`config.mk`:
```
export PLATFORM = asap7
export DESIGN_NAME = jtag_tap_ctrl
export DESIGN_NICKNAME = d
export VERILOG_FILES = /design/src/rtl/jtag_tap_ctrl.sv
export SDC_FILE = /design/constraint.sdc
export NUM_CORES = 1
export LEC_CHECK = 0
export BUFFER_PORTS_ARGS = -buffer_cell BUFx2_ASAP7_75t_R
export CAP_MARGIN = 10
export CORE_MARGIN = 1.5
export CORE_UTILIZATION = 55
export CORNER = WC
export CTS_BUF_LIST = BUFx8_ASAP7_75t_R
export DETAILED_ROUTE_END_ITERATION = 12
export PLACE_DENSITY = 0.75
export SYNTH_ARGS = -nofsm -noshare
export SYNTH_HDL_FRONTEND = slang
export SYNTH_SLANG_ARGS = --single-unit
```
`constraint.sdc`:
```
# times in ps, capacitances in fF
create_clock -name tck -period 450 [get_ports tck]
set_clock_uncertainty 5 [all_clocks]
set_input_delay 67.5 -clock tck [delete_from_list [all_inputs] [get_ports tck]]
set_output_delay 67.5 -clock tck [all_outputs]
set_load 2 [all_outputs]
```
`src/rtl/jtag_tap_ctrl.sv`:
```
// jtag_tap_ctrl
//   IEEE 1149.1 TAP controller for the jtag TDR chain. Contains the 16-state TAP
//   FSM, the instruction register, the BYPASS and IDCODE data registers, and the
//   decode that turns the current instruction into per-TDR strobes. Each TDR
//   reads its strobes as follows:
//     shift & capture = load scope inputs, shift alone = shift,
//     capture alone = update.
//   The selected TDR's serial output is muxed onto TDO.
//
// Ports
//   tck          test clock
//   trstb        test reset, asynchronous, active-low
//   tms          mode select, sampled on posedge tck
//   tdi          serial in, sampled on posedge tck
//   tdo          serial out, updated on negedge tck
//   tdo_en       TDO drive enable, updated on negedge tck
//   ir           current (updated) instruction
//   tdr_si       serial data to every TDR (copy of tdi)
//   tdr_so       serial output of each TDR
//   tdr_shift    per-TDR shift strobe
//   tdr_capture  per-TDR capture/update strobe
//   tdr_select   per-TDR sticky config-override enable
module jtag_tap_ctrl #(
    parameter int          IR_W   = 4,
    parameter int          N_TDR  = 4,
    parameter logic [31:0] IDCODE = 32'h0000_0001
) (
    input  logic             tck,
    input  logic             trstb,
    input  logic             tms,
    input  logic             tdi,
    output logic             tdo,
    output logic             tdo_en,
    output logic [IR_W-1:0]  ir,
    output logic             tdr_si,
    input  logic [N_TDR-1:0] tdr_so,
    output logic [N_TDR-1:0] tdr_shift,
    output logic [N_TDR-1:0] tdr_capture,
    output logic [N_TDR-1:0] tdr_select
);

    // Standard 1149.1 state encoding.
    localparam logic [3:0] ST_EX2DR = 4'h0;
    localparam logic [3:0] ST_EX1DR = 4'h1;
    localparam logic [3:0] ST_SHDR  = 4'h2;
    localparam logic [3:0] ST_PDR   = 4'h3;
    localparam logic [3:0] ST_SELIR = 4'h4;
    localparam logic [3:0] ST_UPDR  = 4'h5;
    localparam logic [3:0] ST_CAPDR = 4'h6;
    localparam logic [3:0] ST_SELDR = 4'h7;
    localparam logic [3:0] ST_EX2IR = 4'h8;
    localparam logic [3:0] ST_EX1IR = 4'h9;
    localparam logic [3:0] ST_SHIR  = 4'hA;
    localparam logic [3:0] ST_PIR   = 4'hB;
    localparam logic [3:0] ST_RTI   = 4'hC;
    localparam logic [3:0] ST_UPIR  = 4'hD;
    localparam logic [3:0] ST_CAPIR = 4'hE;
    localparam logic [3:0] ST_TLR   = 4'hF;

    localparam logic [IR_W-1:0] IR_CAPTURE = {{(IR_W-2){1'b0}}, 2'b01};

    logic [3:0]       state;
    logic [3:0]       state_next;
    logic [IR_W-1:0]  ir_shift;
    logic             bypass_reg;
    logic [31:0]      idcode_reg;
    logic [N_TDR-1:0] tdr_onehot;
    logic             tdr_hit;
    logic             is_idcode;
    logic             is_bypass;
    logic             dr_out;
    logic             enter_tlr;

    always_comb begin
        state_next = ST_TLR;
        case (state)
            ST_TLR:   state_next = tms ? ST_TLR   : ST_RTI;
            ST_RTI:   state_next = tms ? ST_SELDR : ST_RTI;
            ST_SELDR: state_next = tms ? ST_SELIR : ST_CAPDR;
            ST_CAPDR: state_next = tms ? ST_EX1DR : ST_SHDR;
            ST_SHDR:  state_next = tms ? ST_EX1DR : ST_SHDR;
            ST_EX1DR: state_next = tms ? ST_UPDR  : ST_PDR;
            ST_PDR:   state_next = tms ? ST_EX2DR : ST_PDR;
            ST_EX2DR: state_next = tms ? ST_UPDR  : ST_SHDR;
            ST_UPDR:  state_next = tms ? ST_SELDR : ST_RTI;
            ST_SELIR: state_next = tms ? ST_TLR   : ST_CAPIR;
            ST_CAPIR: state_next = tms ? ST_EX1IR : ST_SHIR;
            ST_SHIR:  state_next = tms ? ST_EX1IR : ST_SHIR;
            ST_EX1IR: state_next = tms ? ST_UPIR  : ST_PIR;
            ST_PIR:   state_next = tms ? ST_EX2IR : ST_PIR;
            ST_EX2IR: state_next = tms ? ST_UPIR  : ST_SHIR;
            ST_UPIR:  state_next = tms ? ST_SELDR : ST_RTI;
            default:  state_next = ST_TLR;
        endcase
    end

    // Clearing on the edge that enters TEST_LOGIC_RESET makes the state behave
    // exactly like trstb from its first cycle onward.
    assign enter_tlr = (state_next == ST_TLR);

    always_ff @(posedge tck or negedge trstb) begin
        if (!trstb) begin
            state <= ST_TLR;
        end else begin
            state <= state_next;
        end
    end

    // Instruction decode. ir only moves in UPDATE_IR, so decoding it directly
    // gives the instruction that was current at CAPTURE_DR entry.
    always_comb begin
        tdr_onehot = '0;
        for (int k = 0; k < N_TDR; k++) begin
            if (ir == IR_W'(k + 1)) begin
                tdr_onehot[k] = 1'b1;
            end
        end
    end

    assign tdr_hit   = |tdr_onehot;
    assign is_idcode = (ir == '0);
    assign is_bypass = !is_idcode && !tdr_hit;

    assign tdr_si      = tdi;
    assign tdr_shift   = ((state == ST_CAPDR) || (state == ST_SHDR)) ? tdr_onehot : '0;
    assign tdr_capture = ((state == ST_CAPDR) || (state == ST_UPDR)) ? tdr_onehot : '0;

    always_ff @(posedge tck or negedge trstb) begin
        if (!trstb) begin
            ir_shift <= '0;
            ir       <= '0;
        end else begin
            if (state == ST_CAPIR) begin
                ir_shift <= IR_CAPTURE;
            end else if (state == ST_SHIR) begin
                ir_shift <= {tdi, ir_shift[IR_W-1:1]};
            end
            if (enter_tlr) begin
                ir <= '0;
            end else if (state == ST_UPIR) begin
                ir <= ir_shift;
            end
        end
    end

    // tdr_select bits are sticky: only reset or TEST_LOGIC_RESET clears them.
    always_ff @(posedge tck or negedge trstb) begin
        if (!trstb) begin
            tdr_select <= '0;
        end else if (enter_tlr) begin
            tdr_select <= '0;
        end else if (state == ST_UPDR) begin
            tdr_select <= tdr_select | tdr_onehot;
        end
    end

    always_ff @(posedge tck or negedge trstb) begin
        if (!trstb) begin
            bypass_reg <= 1'b0;
            idcode_reg <= IDCODE;
        end else if (enter_tlr) begin
            bypass_reg <= 1'b0;
            idcode_reg <= IDCODE;
        end else begin
            if (is_bypass && (state == ST_CAPDR)) begin
                bypass_reg <= 1'b0;
            end else if (is_bypass && (state == ST_SHDR)) begin
                bypass_reg <= tdi;
            end
            if (is_idcode && (state == ST_CAPDR)) begin
                idcode_reg <= IDCODE;
            end else if (is_idcode && (state == ST_SHDR)) begin
                idcode_reg <= {tdi, idcode_reg[31:1]};
            end
        end
    end

    always_comb begin
        dr_out = bypass_reg;
        if (tdr_hit) begin
            dr_out = |(tdr_so & tdr_onehot);
        end else if (is_idcode) begin
            dr_out = idcode_reg[0];
        end
    end

    // TDO changes on the falling edge so the far end samples it cleanly on the
    // next rising edge. Outside the shift states it holds its last value.
    always_ff @(negedge tck or negedge trstb) begin
        if (!trstb) begin
            tdo    <= 1'b0;
            tdo_en <= 1'b0;
        end else begin
            case (state)
                ST_SHIR: begin
                    tdo    <= ir_shift[0];
                    tdo_en <= 1'b1;
                end
                ST_SHDR: begin
                    tdo    <= dr_out;
                    tdo_en <= 1'b1;
                end
                ST_TLR: begin
                    tdo    <= 1'b0;
                    tdo_en <= 1'b0;
                end
                default: begin
                    tdo_en <= 1'b0;
                end
            endcase
        end
    end

endmodule

```
==> Word-level counts from Yosys, hierarchy flattened <==
Index checks and enable logic that the tools add are counted.
{ "op_classes": {"n_eq_ne": 20, "mux": 35, "bitwise_logic": 2, "n_reduce_logical": 23} }
{ "op_table": {"columns": ["operator", "n"], "rows": [
  ["$mux W32", 3],
  ["$pmux W4 S12", 1],
  ["$eq A4 B4 Y1 const B", 9],
  ["$mux W4", 9],
  ["$eq A4 B3 Y1 const B", 5],
  ["$eq A4 B2 Y1 const B", 4],
  ["$mux W2", 6],
  ["$mux W3", 4],
  ["$mux W1", 11],
  ["$reduce_bool A3 Y1", 3],
  ["$eq A4 B1 Y1 const B", 2],
  ["$logic_not A4 Y1", 2],
  ["$reduce_or A4 Y1", 2],
  ["$reduce_bool A2 Y1", 3],
  ["$reduce_or A2 Y1", 3],
  ["$logic_and A1 B1 Y1", 5],
  ["$and A4 B4 Y4", 1],
  ["$or A4 B4 Y4", 1],
  ["$pmux W1 S3", 1],
  ["$reduce_or A3 Y1", 1],
  ["$logic_not A1 Y1", 2],
  ["$logic_or A1 B1 Y1", 2]
]} }
{ "word_totals": {"word_cells": 88, "out_inout_bits": 19, "in_bits": 8, "register_bits": 51} }

==> Longest topological paths before layout <==
Gate-level depths: netlist of the first run.
{ "logic_depth": {"ltp_word": 9, "mapped_depth": 8, "ltp_nobuf": 5} }

==> results of run 1 <==
-- area by class of cell --
class                      instances  area (um^2)  area share
sequential                        51        19.33      0.3728
multi-input combinational        150        16.96      0.3270
timing repair buffer              97        9.317      0.1796
tie                               51        2.231     0.04301
tap                               60        1.750     0.03374
inverter                          23        1.123     0.02165
clock buffer                       5       0.8748     0.01687
clock inverter                     5       0.2770    0.005342
-- routing by layer --
layer	vias up	routed length (um)
M6	0	0
M1	1062	-
M3	210	424
M5	0	13
M4	23	90
M2	1622	263
M7	-	0
-- synth_stat cells --
| library cell | number |
|---|---|
| OR3x1_ASAP7_75t_R | 6 |
| OAI21x1_ASAP7_75t_R | 1 |
| BUFx3_ASAP7_75t_R | 3 |
| AND3x2_ASAP7_75t_R | 1 |
| AND3x1_ASAP7_75t_R | 9 |
| NAND2x2_ASAP7_75t_R | 1 |
| AOI22x1_ASAP7_75t_R | 1 |
| TIEHIx1_ASAP7_75t_R | 1 |
| INVx1_ASAP7_75t_R | 24 |
| AND5x1_ASAP7_75t_R | 3 |
| AND4x1_ASAP7_75t_R | 8 |
| OA21x2_ASAP7_75t_R | 5 |
| NOR2x1_ASAP7_75t_R | 4 |
| BUFx4f_ASAP7_75t_R | 2 |
| AOI21x1_ASAP7_75t_R | 4 |
| AO22x1_ASAP7_75t_R | 1 |
| NAND2x1_ASAP7_75t_R | 11 |
| OA211x2_ASAP7_75t_R | 8 |
| AND2x2_ASAP7_75t_R | 40 |
| AO21x1_ASAP7_75t_R | 12 |
| XOR2x2_ASAP7_75t_R | 1 |
| BUFx2_ASAP7_75t_R | 17 |
| OR4x1_ASAP7_75t_R | 2 |
| OAI22x1_ASAP7_75t_R | 32 |
| DFFASRHQNx1_ASAP7_75t_R | 51 |
| BUFx6f_ASAP7_75t_R | 4 |
-- logic make-up after synthesis --
logic type,count (synthesis),synth area share
AO/OA/AOI/OAI,64,0.2074
XOR/XNOR,1,0.004148
buffers and inverters,50,0.08710
flip-flops,51,0.5000
other,1,0.001131
AND/OR/NAND/NOR,85,0.2002
-- timing repair --
| action | in CTS | in global routing |
|---|---|---|
| setup endpoints to repair | 11 | 42 |
| hold endpoints to repair | 6 | 0 |
| pin swaps | 6 | 9 |
| gates cloned | 0 | 2 |
| setup buffers | 18 | 7 |
| resized for setup | 42 | 31 |
| hold buffers | 1 | 0 |
-- report_power, final --
group	internal (mW)	leakage, nW	switching, mW
clock network	0.0321	19.7	0.0345
registers	0.0983	100	0.0152
logic	0.124	531	0.114
total	0.255	651	0.163
-- metrics by stage --
step	hold WS (ps)	std cells	setup TNS, ps
2_1_floorplan	19.66	302	-93.83
3_3_place_gp	70.33	410	-115.0
3_5_place_dp	69.76	410	-120.5
4_1_cts	15.13	437	-418.1
5_1_grt	15.37	442	-427.5
6_report	14.84	442	-346.0
-- final timing paths --
path                               start             to  slack, ps  depth (start not counted)
hold / removal                     trstb    ir_shift[0]         15                          2
hold reg to reg            tdr_select[0]  tdr_select[0]         80                          1
min in group tck                     tms       state[0]         35                          3
max in group asynchronous          trstb         tdo_en        201                          2
setup reg to reg                   ir[0]            tdo        -84                          5
setup / recovery                     tdo            tdo       -102                          2
==> impl_metrics.json, run 1 <==
{
  "leakagePower_nw": 650.6,
  "timing.final.max_slew_violations": 0,
  "layout_commonest_cell": "BUFx2_ASAP7_75t_R",
  "total_power_uw": 418.6,
  "fp_rows": 30,
  "die_w_um": 11.38,
  "grtUsagem4": 0.02444,
  "arrival_ps": 480,
  "final-hold-violation-count": 0,
  "busiest_layer": "M2",
  "final_nets": 389,
  "grt_pass1_vias": 2642,
  "worstPathCellList": "INVx2 -> BUFx6f",
  "max_slew_headroom_at_the_worst_pin": 0.3468,
  "wire_per_inst_um": 1.787,
  "path_buf_inv": 2,
  "final_core_utilization": 0.7649,
  "number_of_drc_violations_after_detailed_routing_iteration_0": 76,
  "worst-path-max-fanout": 2,
  "timing.final.setup_violations": 11,
  "netlist-cell-type-count": 26,
  "gr-usage-m3": 0.1591,
  "tot_gr_track_use": 0.07478,
  "power.density_nw_per_um2": 8072,
  "placed_cell_area_um2": 46.54,
  "finalWirelength_um": 790,
  "area_growth_pct": 34.13,
  "clk_transition_reported_paths_ps": 27,
  "tritoncts_clock_tree": "done",
  "crit_path_start_kind": "flip-flop",
  "holdCritPathClass": "in2async",
  "buffer_depth_of_the_longest_clock_path": 2,
  "port_buffers": 26,
  "grt_util_m2": 0.1646,
  "cts_buffers": 5,
  "gpl.final_weighted_congestion": 0.5603,
  "drc_errors": 0,
  "violated_checks": "setup timing",
  "dp_hpwl_um": 516.1,
  "number_of_standard_cells_after_synthesis": 252,
  "cell_at_the_root_of_the_clock_tree": "BUFx8_ASAP7_75t_R",
  "rsz0062_at_grt": "true",
  "first_pass_grt_wire_length_mm": 1.240,
  "layout_common_cells": "BUFx2_ASAP7_75t_R (53), DFFASRHQNx1_ASAP7_75t_R (51), TIEHIx1_ASAP7_75t_R (51), AND2x2_ASAP7_75t_R (34), OAI22x1_ASAP7_75t_R (32)",
  "remaining_global_route_overflow": 0,
  "critPathTopFamily": "flip-flops",
  "worst_tran_pin_value_ps": 209.0,
  "worst-endpoint-required_ps": 378,
  "top_level_ports": 27,
  "post-route-cell-area_um2": 51.86,
  "synth.avg_cell_area_um2": 0.1534,
  "fp.coreArea_um2": 67.80,
  "area_contributors_post_synth": "DFFASRHQNx1_ASAP7_75t_R (50%), OAI22x1_ASAP7_75t_R (12%), AND2x2_ASAP7_75t_R (9.0%)",
  "mappedNetlistArea_um2": 38.67,
  "chipHeight_um": 11.38,
  "area_share_of_the_largest_cell_type_after_synthesis": 0.5000,
  "vias": 2917,
  "die_area_um2": 129.6,
  "viasPerCell": 6.600,
  "max_reg_flops": 32,
  "postRouteAntennaNets": 0,
  "setup.worst_path.end_class": "output port",
  "filler_cell_count": 320,
  "grt_max_degree": 44,
  "critPathKind": "reg2out",
  "critical-path-slowest-cell": "DFFASRHQNx1_ASAP7_75t_R",
  "clock_latency_ps": 90,
  "floorplan.initialDensity": 0.5703,
  "peak_supply_drop_v": 0.002975,
  "synth.ff_latch_count": 51,
  "placement.setup.worst_slack_ps": -100.1,
  "setup_ws_final_ps": -102.1,
  "drt_first_pass_iters": 2,
  "final_layout_size_suffix_gt1_frac": 0.4581,
  "numClockSinks": 51,
  "sequential_cell_area_fraction_in_the_yosys_report": 0.5000,
  "antenna_cells_inserted": 0,
  "cts.htree.levels": 2,
  "synth_area_leader_cell": "DFFASRHQNx1_ASAP7_75t_R",
  "slowest_delay_ps": 102,
  "status": "finished with violations",
  "max_cap_violations": 0,
  "yosys_warnings": 1
}
Note: power is estimated with default switching activity, not from simulation.
==> inputs of run 2 (changes only) <==
==> constraint.sdc (replaced) <==
# times in ps, capacitances in fF
create_clock -name tck -period 450 [get_ports tck]
set_clock_uncertainty 5 [all_clocks]
set_input_delay 22.5 -clock tck [delete_from_list [all_inputs] [get_ports tck]]
set_output_delay 22.5 -clock tck [all_outputs]
set_load 2 [all_outputs]
==> run 2 against run 1 <==
Compared with the run above:
- the flow still finishes with violations (setup timing)
- critical path type is now reg2reg
- setup slack improved by 28 ps
- largest power group unchanged
- design area shrank 5.5%
- power down 8.6%
- die area is the same
- critical path depth grew 3
- combinational power is 15% lower
==> impl_metrics.json, run 2 (synthesized netlist as in run 1, its figures left out) <==
{
  "status": "finished with violations",
  "violated_checks": "setup timing",
  "path_buf_inv": 1,
  "top_level_ports": 27,
  "crit_path_start_kind": "flip-flop",
  "layout_commonest_cell": "BUFx2_ASAP7_75t_R",
  "timing.final.max_slew_violations": 0,
  "slowest_delay_ps": 117,
  "tot_gr_track_use": 0.07161,
  "leakagePower_nw": 568.9,
  "placement.setup.worst_slack_ps": -96.13,
  "wire_per_inst_um": 1.700,
  "power.density_nw_per_um2": 7806,
  "die_w_um": 11.38,
  "drt_first_pass_iters": 2,
  "critical-path-slowest-cell": "DFFASRHQNx1_ASAP7_75t_R",
  "rsz0062_at_grt": "true",
  "arrival_ps": 378,
  "timing.final.setup_violations": 3,
  "worst_tran_pin_value_ps": 208.7,
  "timing.reg2reg.worst_path_depth": 5,
  "chipHeight_um": 11.38,
  "drc_errors": 0,
  "internal-power_uw": 231.1,
  "clk_transition_reported_paths_ps": 27,
  "power.net_switching_uw": 150.9,
  "crit_cells": 5,
  "setup.worst_path.end_class": "flip-flop",
  "antenna_cells_inserted": 0,
  "number_of_drc_violations_after_detailed_routing_iteration_0": 35,
  "holdCritPathClass": "in2async",
  "critical_path.reg2reg.startpoint": "ir[1]",
  "grt_pass1_vias": 2521,
  "worst_setup_path_startpoint": "ir[1]",
  "tritoncts_clock_tree": "done",
  "combinational_power_share": 0.529,
  "final_layout_size_suffix_gt1_frac": 0.4180,
  "first_pass_grt_wire_length_mm": 1.190,
  "remaining_global_route_overflow": 0,
  "die_area_um2": 129.6,
  "floorplan.initialDensity": 0.5703,
  "grt_max_degree": 44,
  "cts.htree.levels": 2,
  "critPathTopFamily": "flip-flops",
  "ff2ff_setup_slack_ps": -74,
  "filler_cell_count": 384,
  "layout_common_cells": "BUFx2_ASAP7_75t_R (56), DFFASRHQNx1_ASAP7_75t_R (51), TIEHIx1_ASAP7_75t_R (51), AND2x2_ASAP7_75t_R (40), OAI22x1_ASAP7_75t_R (32)",
  "clock_latency_ps": 90,
  "fp_rows": 30,
  "fp.coreArea_um2": 67.80,
  "postRouteAntennaNets": 0,
  "worst-path-max-fanout": 5,
  "buffer_depth_of_the_longest_clock_path": 2,
  "viasPerCell": 6.413,
  "critPathKind": "reg2reg",
  "power_frac_seq": 0.295,
  "finalWirelength_um": 724,
  "total_power_uw": 382.6,
  "vias": 2732,
  "gpl.final_weighted_congestion": 0.5539,
  "share_clk_of_total_power": 0.176,
  "max_slew_headroom_at_the_worst_pin": 0.3479,
  "final_nets": 373,
  "power.switching_fraction": 0.3945,
  "dp_hpwl_um": 518,
  "max_reg_flops": 32,
  "final-hold-violation-count": 0,
  "cell_at_the_root_of_the_clock_tree": "BUFx8_ASAP7_75t_R",
  "peak_supply_drop_v": 0.002468,
  "port_buffers": 26,
  "numClockSinks": 51,
  "area_growth_pct": 26.77,
  "cts_buffers": 5,
  "worstPathCellList": "BUFx3 -> AND3x1 -> OA211x2 -> OR3x1 -> AO21x1",
  "worst-endpoint-required_ps": 304,
  "setup_ws_final_ps": -73.83,
  "max_cap_violations": 0
}
[run 2: changes by cell type in the layout (fill, tap and decap cells not counted), sizes merged]
| cell | delta |
|---|---|
| BUF | -16 |
[run 2: area by class of cell]
cell class	instances	area, um^2	area share
sequential	51	19.33	0.3944
multi-input combinational	150	16.33	0.3331
timing repair buffer	81	7.115	0.1452
tie	51	2.231	0.04551
tap	60	1.750	0.03569
inverter	23	1.108	0.02261
clock buffer	5	0.8748	0.01785
clock inverter	5	0.2770	0.005651
[run 2: path summary, 6_finish.rpt]
check                                 endpoint
worst min-delay path            idcode_reg[11]
worst max register to register             tdo
worst max-delay path                       tdo
min in group tck                      state[0]
max in group asynchronous                  tdo
worst min register to register   tdr_select[1]
[run 2: worst min-delay path: cells and delay by family]
kind | cells | cell delay, ps
buf+inv | 3 | 96
[run 2: what timing repair did]
item	4_1_cts	5_1_grt
pin swaps	1	1
hold buffers	3	0
setup buffers	3	0
gates resized for setup	12	14
setup endpoints to repair	7	37
gates cloned	0	1
hold endpoints to repair	8	0
[run 2: power by group through the flow]
stage	combinational (mW)	clock [mW]	sequential, mW
2_1_floorplan	0.144	0.00115	0.109
3_3_place_gp	0.183	0.00115	0.114
3_5_place_dp	0.185	0.00115	0.114
4_1_cts	0.196	0.0678	0.113
5_1_grt	0.213	0.0710	0.114
6_report	0.202	0.0673	0.113
[run 2: through the flow]
| stage | cells | setup TNS [ps] | instance area (um^2) | util | hold slack [ps] |
|---|---|---|---|---|---|
| final | 426 | -151.7 | 49.02 | 0.7230 | 5.159 |
| after global routing | 426 | -177.0 | 49.02 | 0.7230 | 5.319 |
| after CTS | 425 | -154.1 | 48.41 | 0.7140 | 5.227 |
| after detailed placement | 410 | -111.7 | 46.55 | 0.6867 | 25.74 |
| after global placement | 410 | -104.3 | 46.55 | 0.6867 | 24.83 |
| after floorplan | 302 | -93.83 | 41.12 | - | -25.34 |
[run 2: per-layer routing]
metal	up-vias	global-route usage	wire, um	part of all wire
M1	1030	-	-	-
M2	1533	0.1616	261	0.36
M3	151	0.1460	377	0.52
M4	18	0.02825	76	0.10
M5	0	0.01312	9	0.012
M6	0	0	0	0
M7	-	0	0	0
==> inputs of run 3 (changes only) <==
Settings changed: ABC_CLOCK_PERIOD_IN_PS set to 450, SETUP_SLACK_MARGIN set to 10.0.
==> run 3 against run 2 <==
Compared with the run above:
- the run still ends with setup timing unresolved
- die area unchanged
- global-route usage rose by 0.073 points
- register-to-register slack worse by 6 ps
- combinational power up 9.9%
- sequential power barely moved
- setup slack lost 5.7 ps
- critical path depth unchanged
- clock power is 6.7% higher
- hold slack improved by 3.5 ps
- highest routed layer unchanged
==> impl_metrics.json, run 3 (synthesized netlist as in run 1, its figures left out) <==
{
  "fp_rows": 30,
  "critical_path.reg2reg.startpoint": "ir[1]",
  "die_area_um2": 129.6,
  "grt_pass1_vias": 2558,
  "final_core_utilization": 0.7533,
  "final-hold-violation-count": 0,
  "buffer_depth_of_the_longest_clock_path": 2,
  "timing.final.setup_violations": 6,
  "dp_hpwl_um": 501.2,
  "worst-endpoint-required_ps": 281,
  "crit_path_start_kind": "flip-flop",
  "layout_commonest_cell": "BUFx2_ASAP7_75t_R",
  "clk_transition_reported_paths_ps": 27,
  "numClockSinks": 51,
  "antenna_cells_inserted": 0,
  "area_growth_pct": 32.09,
  "vias": 2814,
  "die_w_um": 11.38,
  "number_of_cells_in_the_finished_layout_apart_from_fillers": 439,
  "floorplan.initialDensity": 0.5703,
  "peak_supply_drop_v": 0.003376,
  "clock_latency_ps": 90,
  "tritoncts_clock_tree": "done",
  "area.sequential_um2": 19.33,
  "drc_errors": 0,
  "wire_per_inst_um": 1.692,
  "drt_first_pass_iters": 3,
  "power.density_nw_per_um2": 7964,
  "chipHeight_um": 11.38,
  "top_level_ports": 27,
  "worst_setup_path_startpoint": "ir[1]",
  "grt_max_degree": 41,
  "worst_tran_pin_value_ps": 197.0,
  "final_layout_size_suffix_gt1_frac": 0.4485,
  "multiInputGateArea_um2": 16.36,
  "timing.final.max_slew_violations": 0,
  "critical_path.reg2reg.endpoint": "tdo",
  "remaining_global_route_overflow": 0,
  "number_of_drc_violations_after_detailed_routing_iteration_0": 129,
  "finalWirelength_um": 743,
  "cell_at_the_root_of_the_clock_tree": "BUFx8_ASAP7_75t_R",
  "ff2ff_setup_slack_ps": -80,
  "holdCritPathClass": "in2async",
  "fp.coreArea_um2": 67.80,
  "max_slew_headroom_at_the_worst_pin": 0.3843,
  "post-route-cell-area_um2": 51.07,
  "violated_checks": "setup timing",
  "placed_cell_area_um2": 46.20,
  "leakagePower_nw": 641.9,
  "viasPerCell": 6.410,
  "setup_ws_final_ps": -79.51,
  "filler_cell_count": 327,
  "critPathKind": "reg2reg",
  "dp_cells": 408,
  "worst-path-max-fanout": 6,
  "rsz0062_at_grt": "true",
  "setup.worst_path.end_class": "flip-flop",
  "postRouteAntennaNets": 0,
  "layout_common_cells": "BUFx2_ASAP7_75t_R (62), DFFASRHQNx1_ASAP7_75t_R (51), TIEHIx1_ASAP7_75t_R (51), AND2x2_ASAP7_75t_R (38), OAI22x1_ASAP7_75t_R (32)",
  "gpl.final_weighted_congestion": 0.5352,
  "cts.htree.levels": 2,
  "status": "finished with violations",
  "tot_gr_track_use": 0.07235,
  "max_reg_flops": 32,
  "end_point_of_the_critical_path": "tdo",
  "max_cap_violations": 0,
  "final_nets": 386,
  "arrival_ps": 361,
  "port_buffers": 26,
  "first_pass_grt_wire_length_mm": 1.215,
  "cts_buffers": 5,
  "timing.reg2reg.worst_path_depth": 5
}
run 3: cell types whose count changed in the layout (fill, tap and decap cells not counted), moves of 2 or more:
| cell | before | now |
|---|---|---|
| AND2x2_ASAP7_75t_R | 40 | 38 |
| AND2x4_ASAP7_75t_R | 0 | 2 |
| BUFx12f_ASAP7_75t_R | 0 | 4 |
| BUFx2_ASAP7_75t_R | 56 | 62 |
| BUFx6f_ASAP7_75t_R | 14 | 17 |
| INVx1_ASAP7_75t_R | 20 | 18 |
| INVx2_ASAP7_75t_R | 5 | 7 |
run 3: worst min-delay path by stage:
stage / from / to / slack (ps)
3_5_place_dp: trstb / tdr_select[1] / 33
6_report: trstb / tdr_select[1] / 9
5_1_grt: trstb / ir[0] / 10
2_1_floorplan: trstb / idcode_reg[0] / -25
4_1_cts: trstb / tdr_select[1] / 10
3_3_place_gp: trstb / tdr_select[1] / 33
run 3: final cells by class:
class                           count  area share
Timing Repair Buffer               94      0.1764
Multi-Input combinational cell    150      0.3203
Clock inverter                      4    0.004282
Tie cell                           51     0.04368
Inverter                           23     0.02198
Clock buffer                        6     0.02055
Sequential cell                    51      0.3785
Tap cell                           60     0.03426
run 3: routing by layer:
| metal | wire [um] | track usage |
|---|---|---|
| M7 | 0 | 0 |
| M6 | 0 | 0 |
| M5 | 14 | 0.01444 |
| M4 | 62 | 0.02413 |
| M3 | 385 | 0.1448 |
| M2 | 281 | 0.1696 |
run 3: what timing repair did:
item	CTS	global route
pin swaps	4	17
cloned	1	3
resized for setup	28	22
hold endpoints to repair	11	0
endpoints found under the setup margin	41	44
hold buffers	3	0
setup buffers	8	7
run 3: stage by stage:
step           setup WS, ps  hold WS (ps)  setup TNS (ps)  power [mW]
4_1_cts              -75.90         10.38          -166.3      0.3956
6_report             -79.51         8.706          -175.5      0.4068
3_5_place_dp         -104.4         33.50          -257.4      0.3037
3_3_place_gp         -92.45         32.84          -139.0      0.3014
2_1_floorplan        -92.86        -25.34          -92.86      0.2545
5_1_grt              -84.31         10.17          -258.0      0.4217
run 3: power by group:
part / internal, mW / switching, mW
clock network: 0.0373 / 0.0345
registers: 0.0983 / 0.0147
logic: 0.115 / 0.106
total: 0.251 / 0.156
run 3: critical path: stages, from the launching register on:
cell	delay [ps]
DFFASRHQNx1_ASAP7_75t_R	117
BUFx3_ASAP7_75t_R	45
AND4x1_ASAP7_75t_R	45
OA21x2_ASAP7_75t_R	33
OR3x1_ASAP7_75t_R	24
AO21x1_ASAP7_75t_R	27
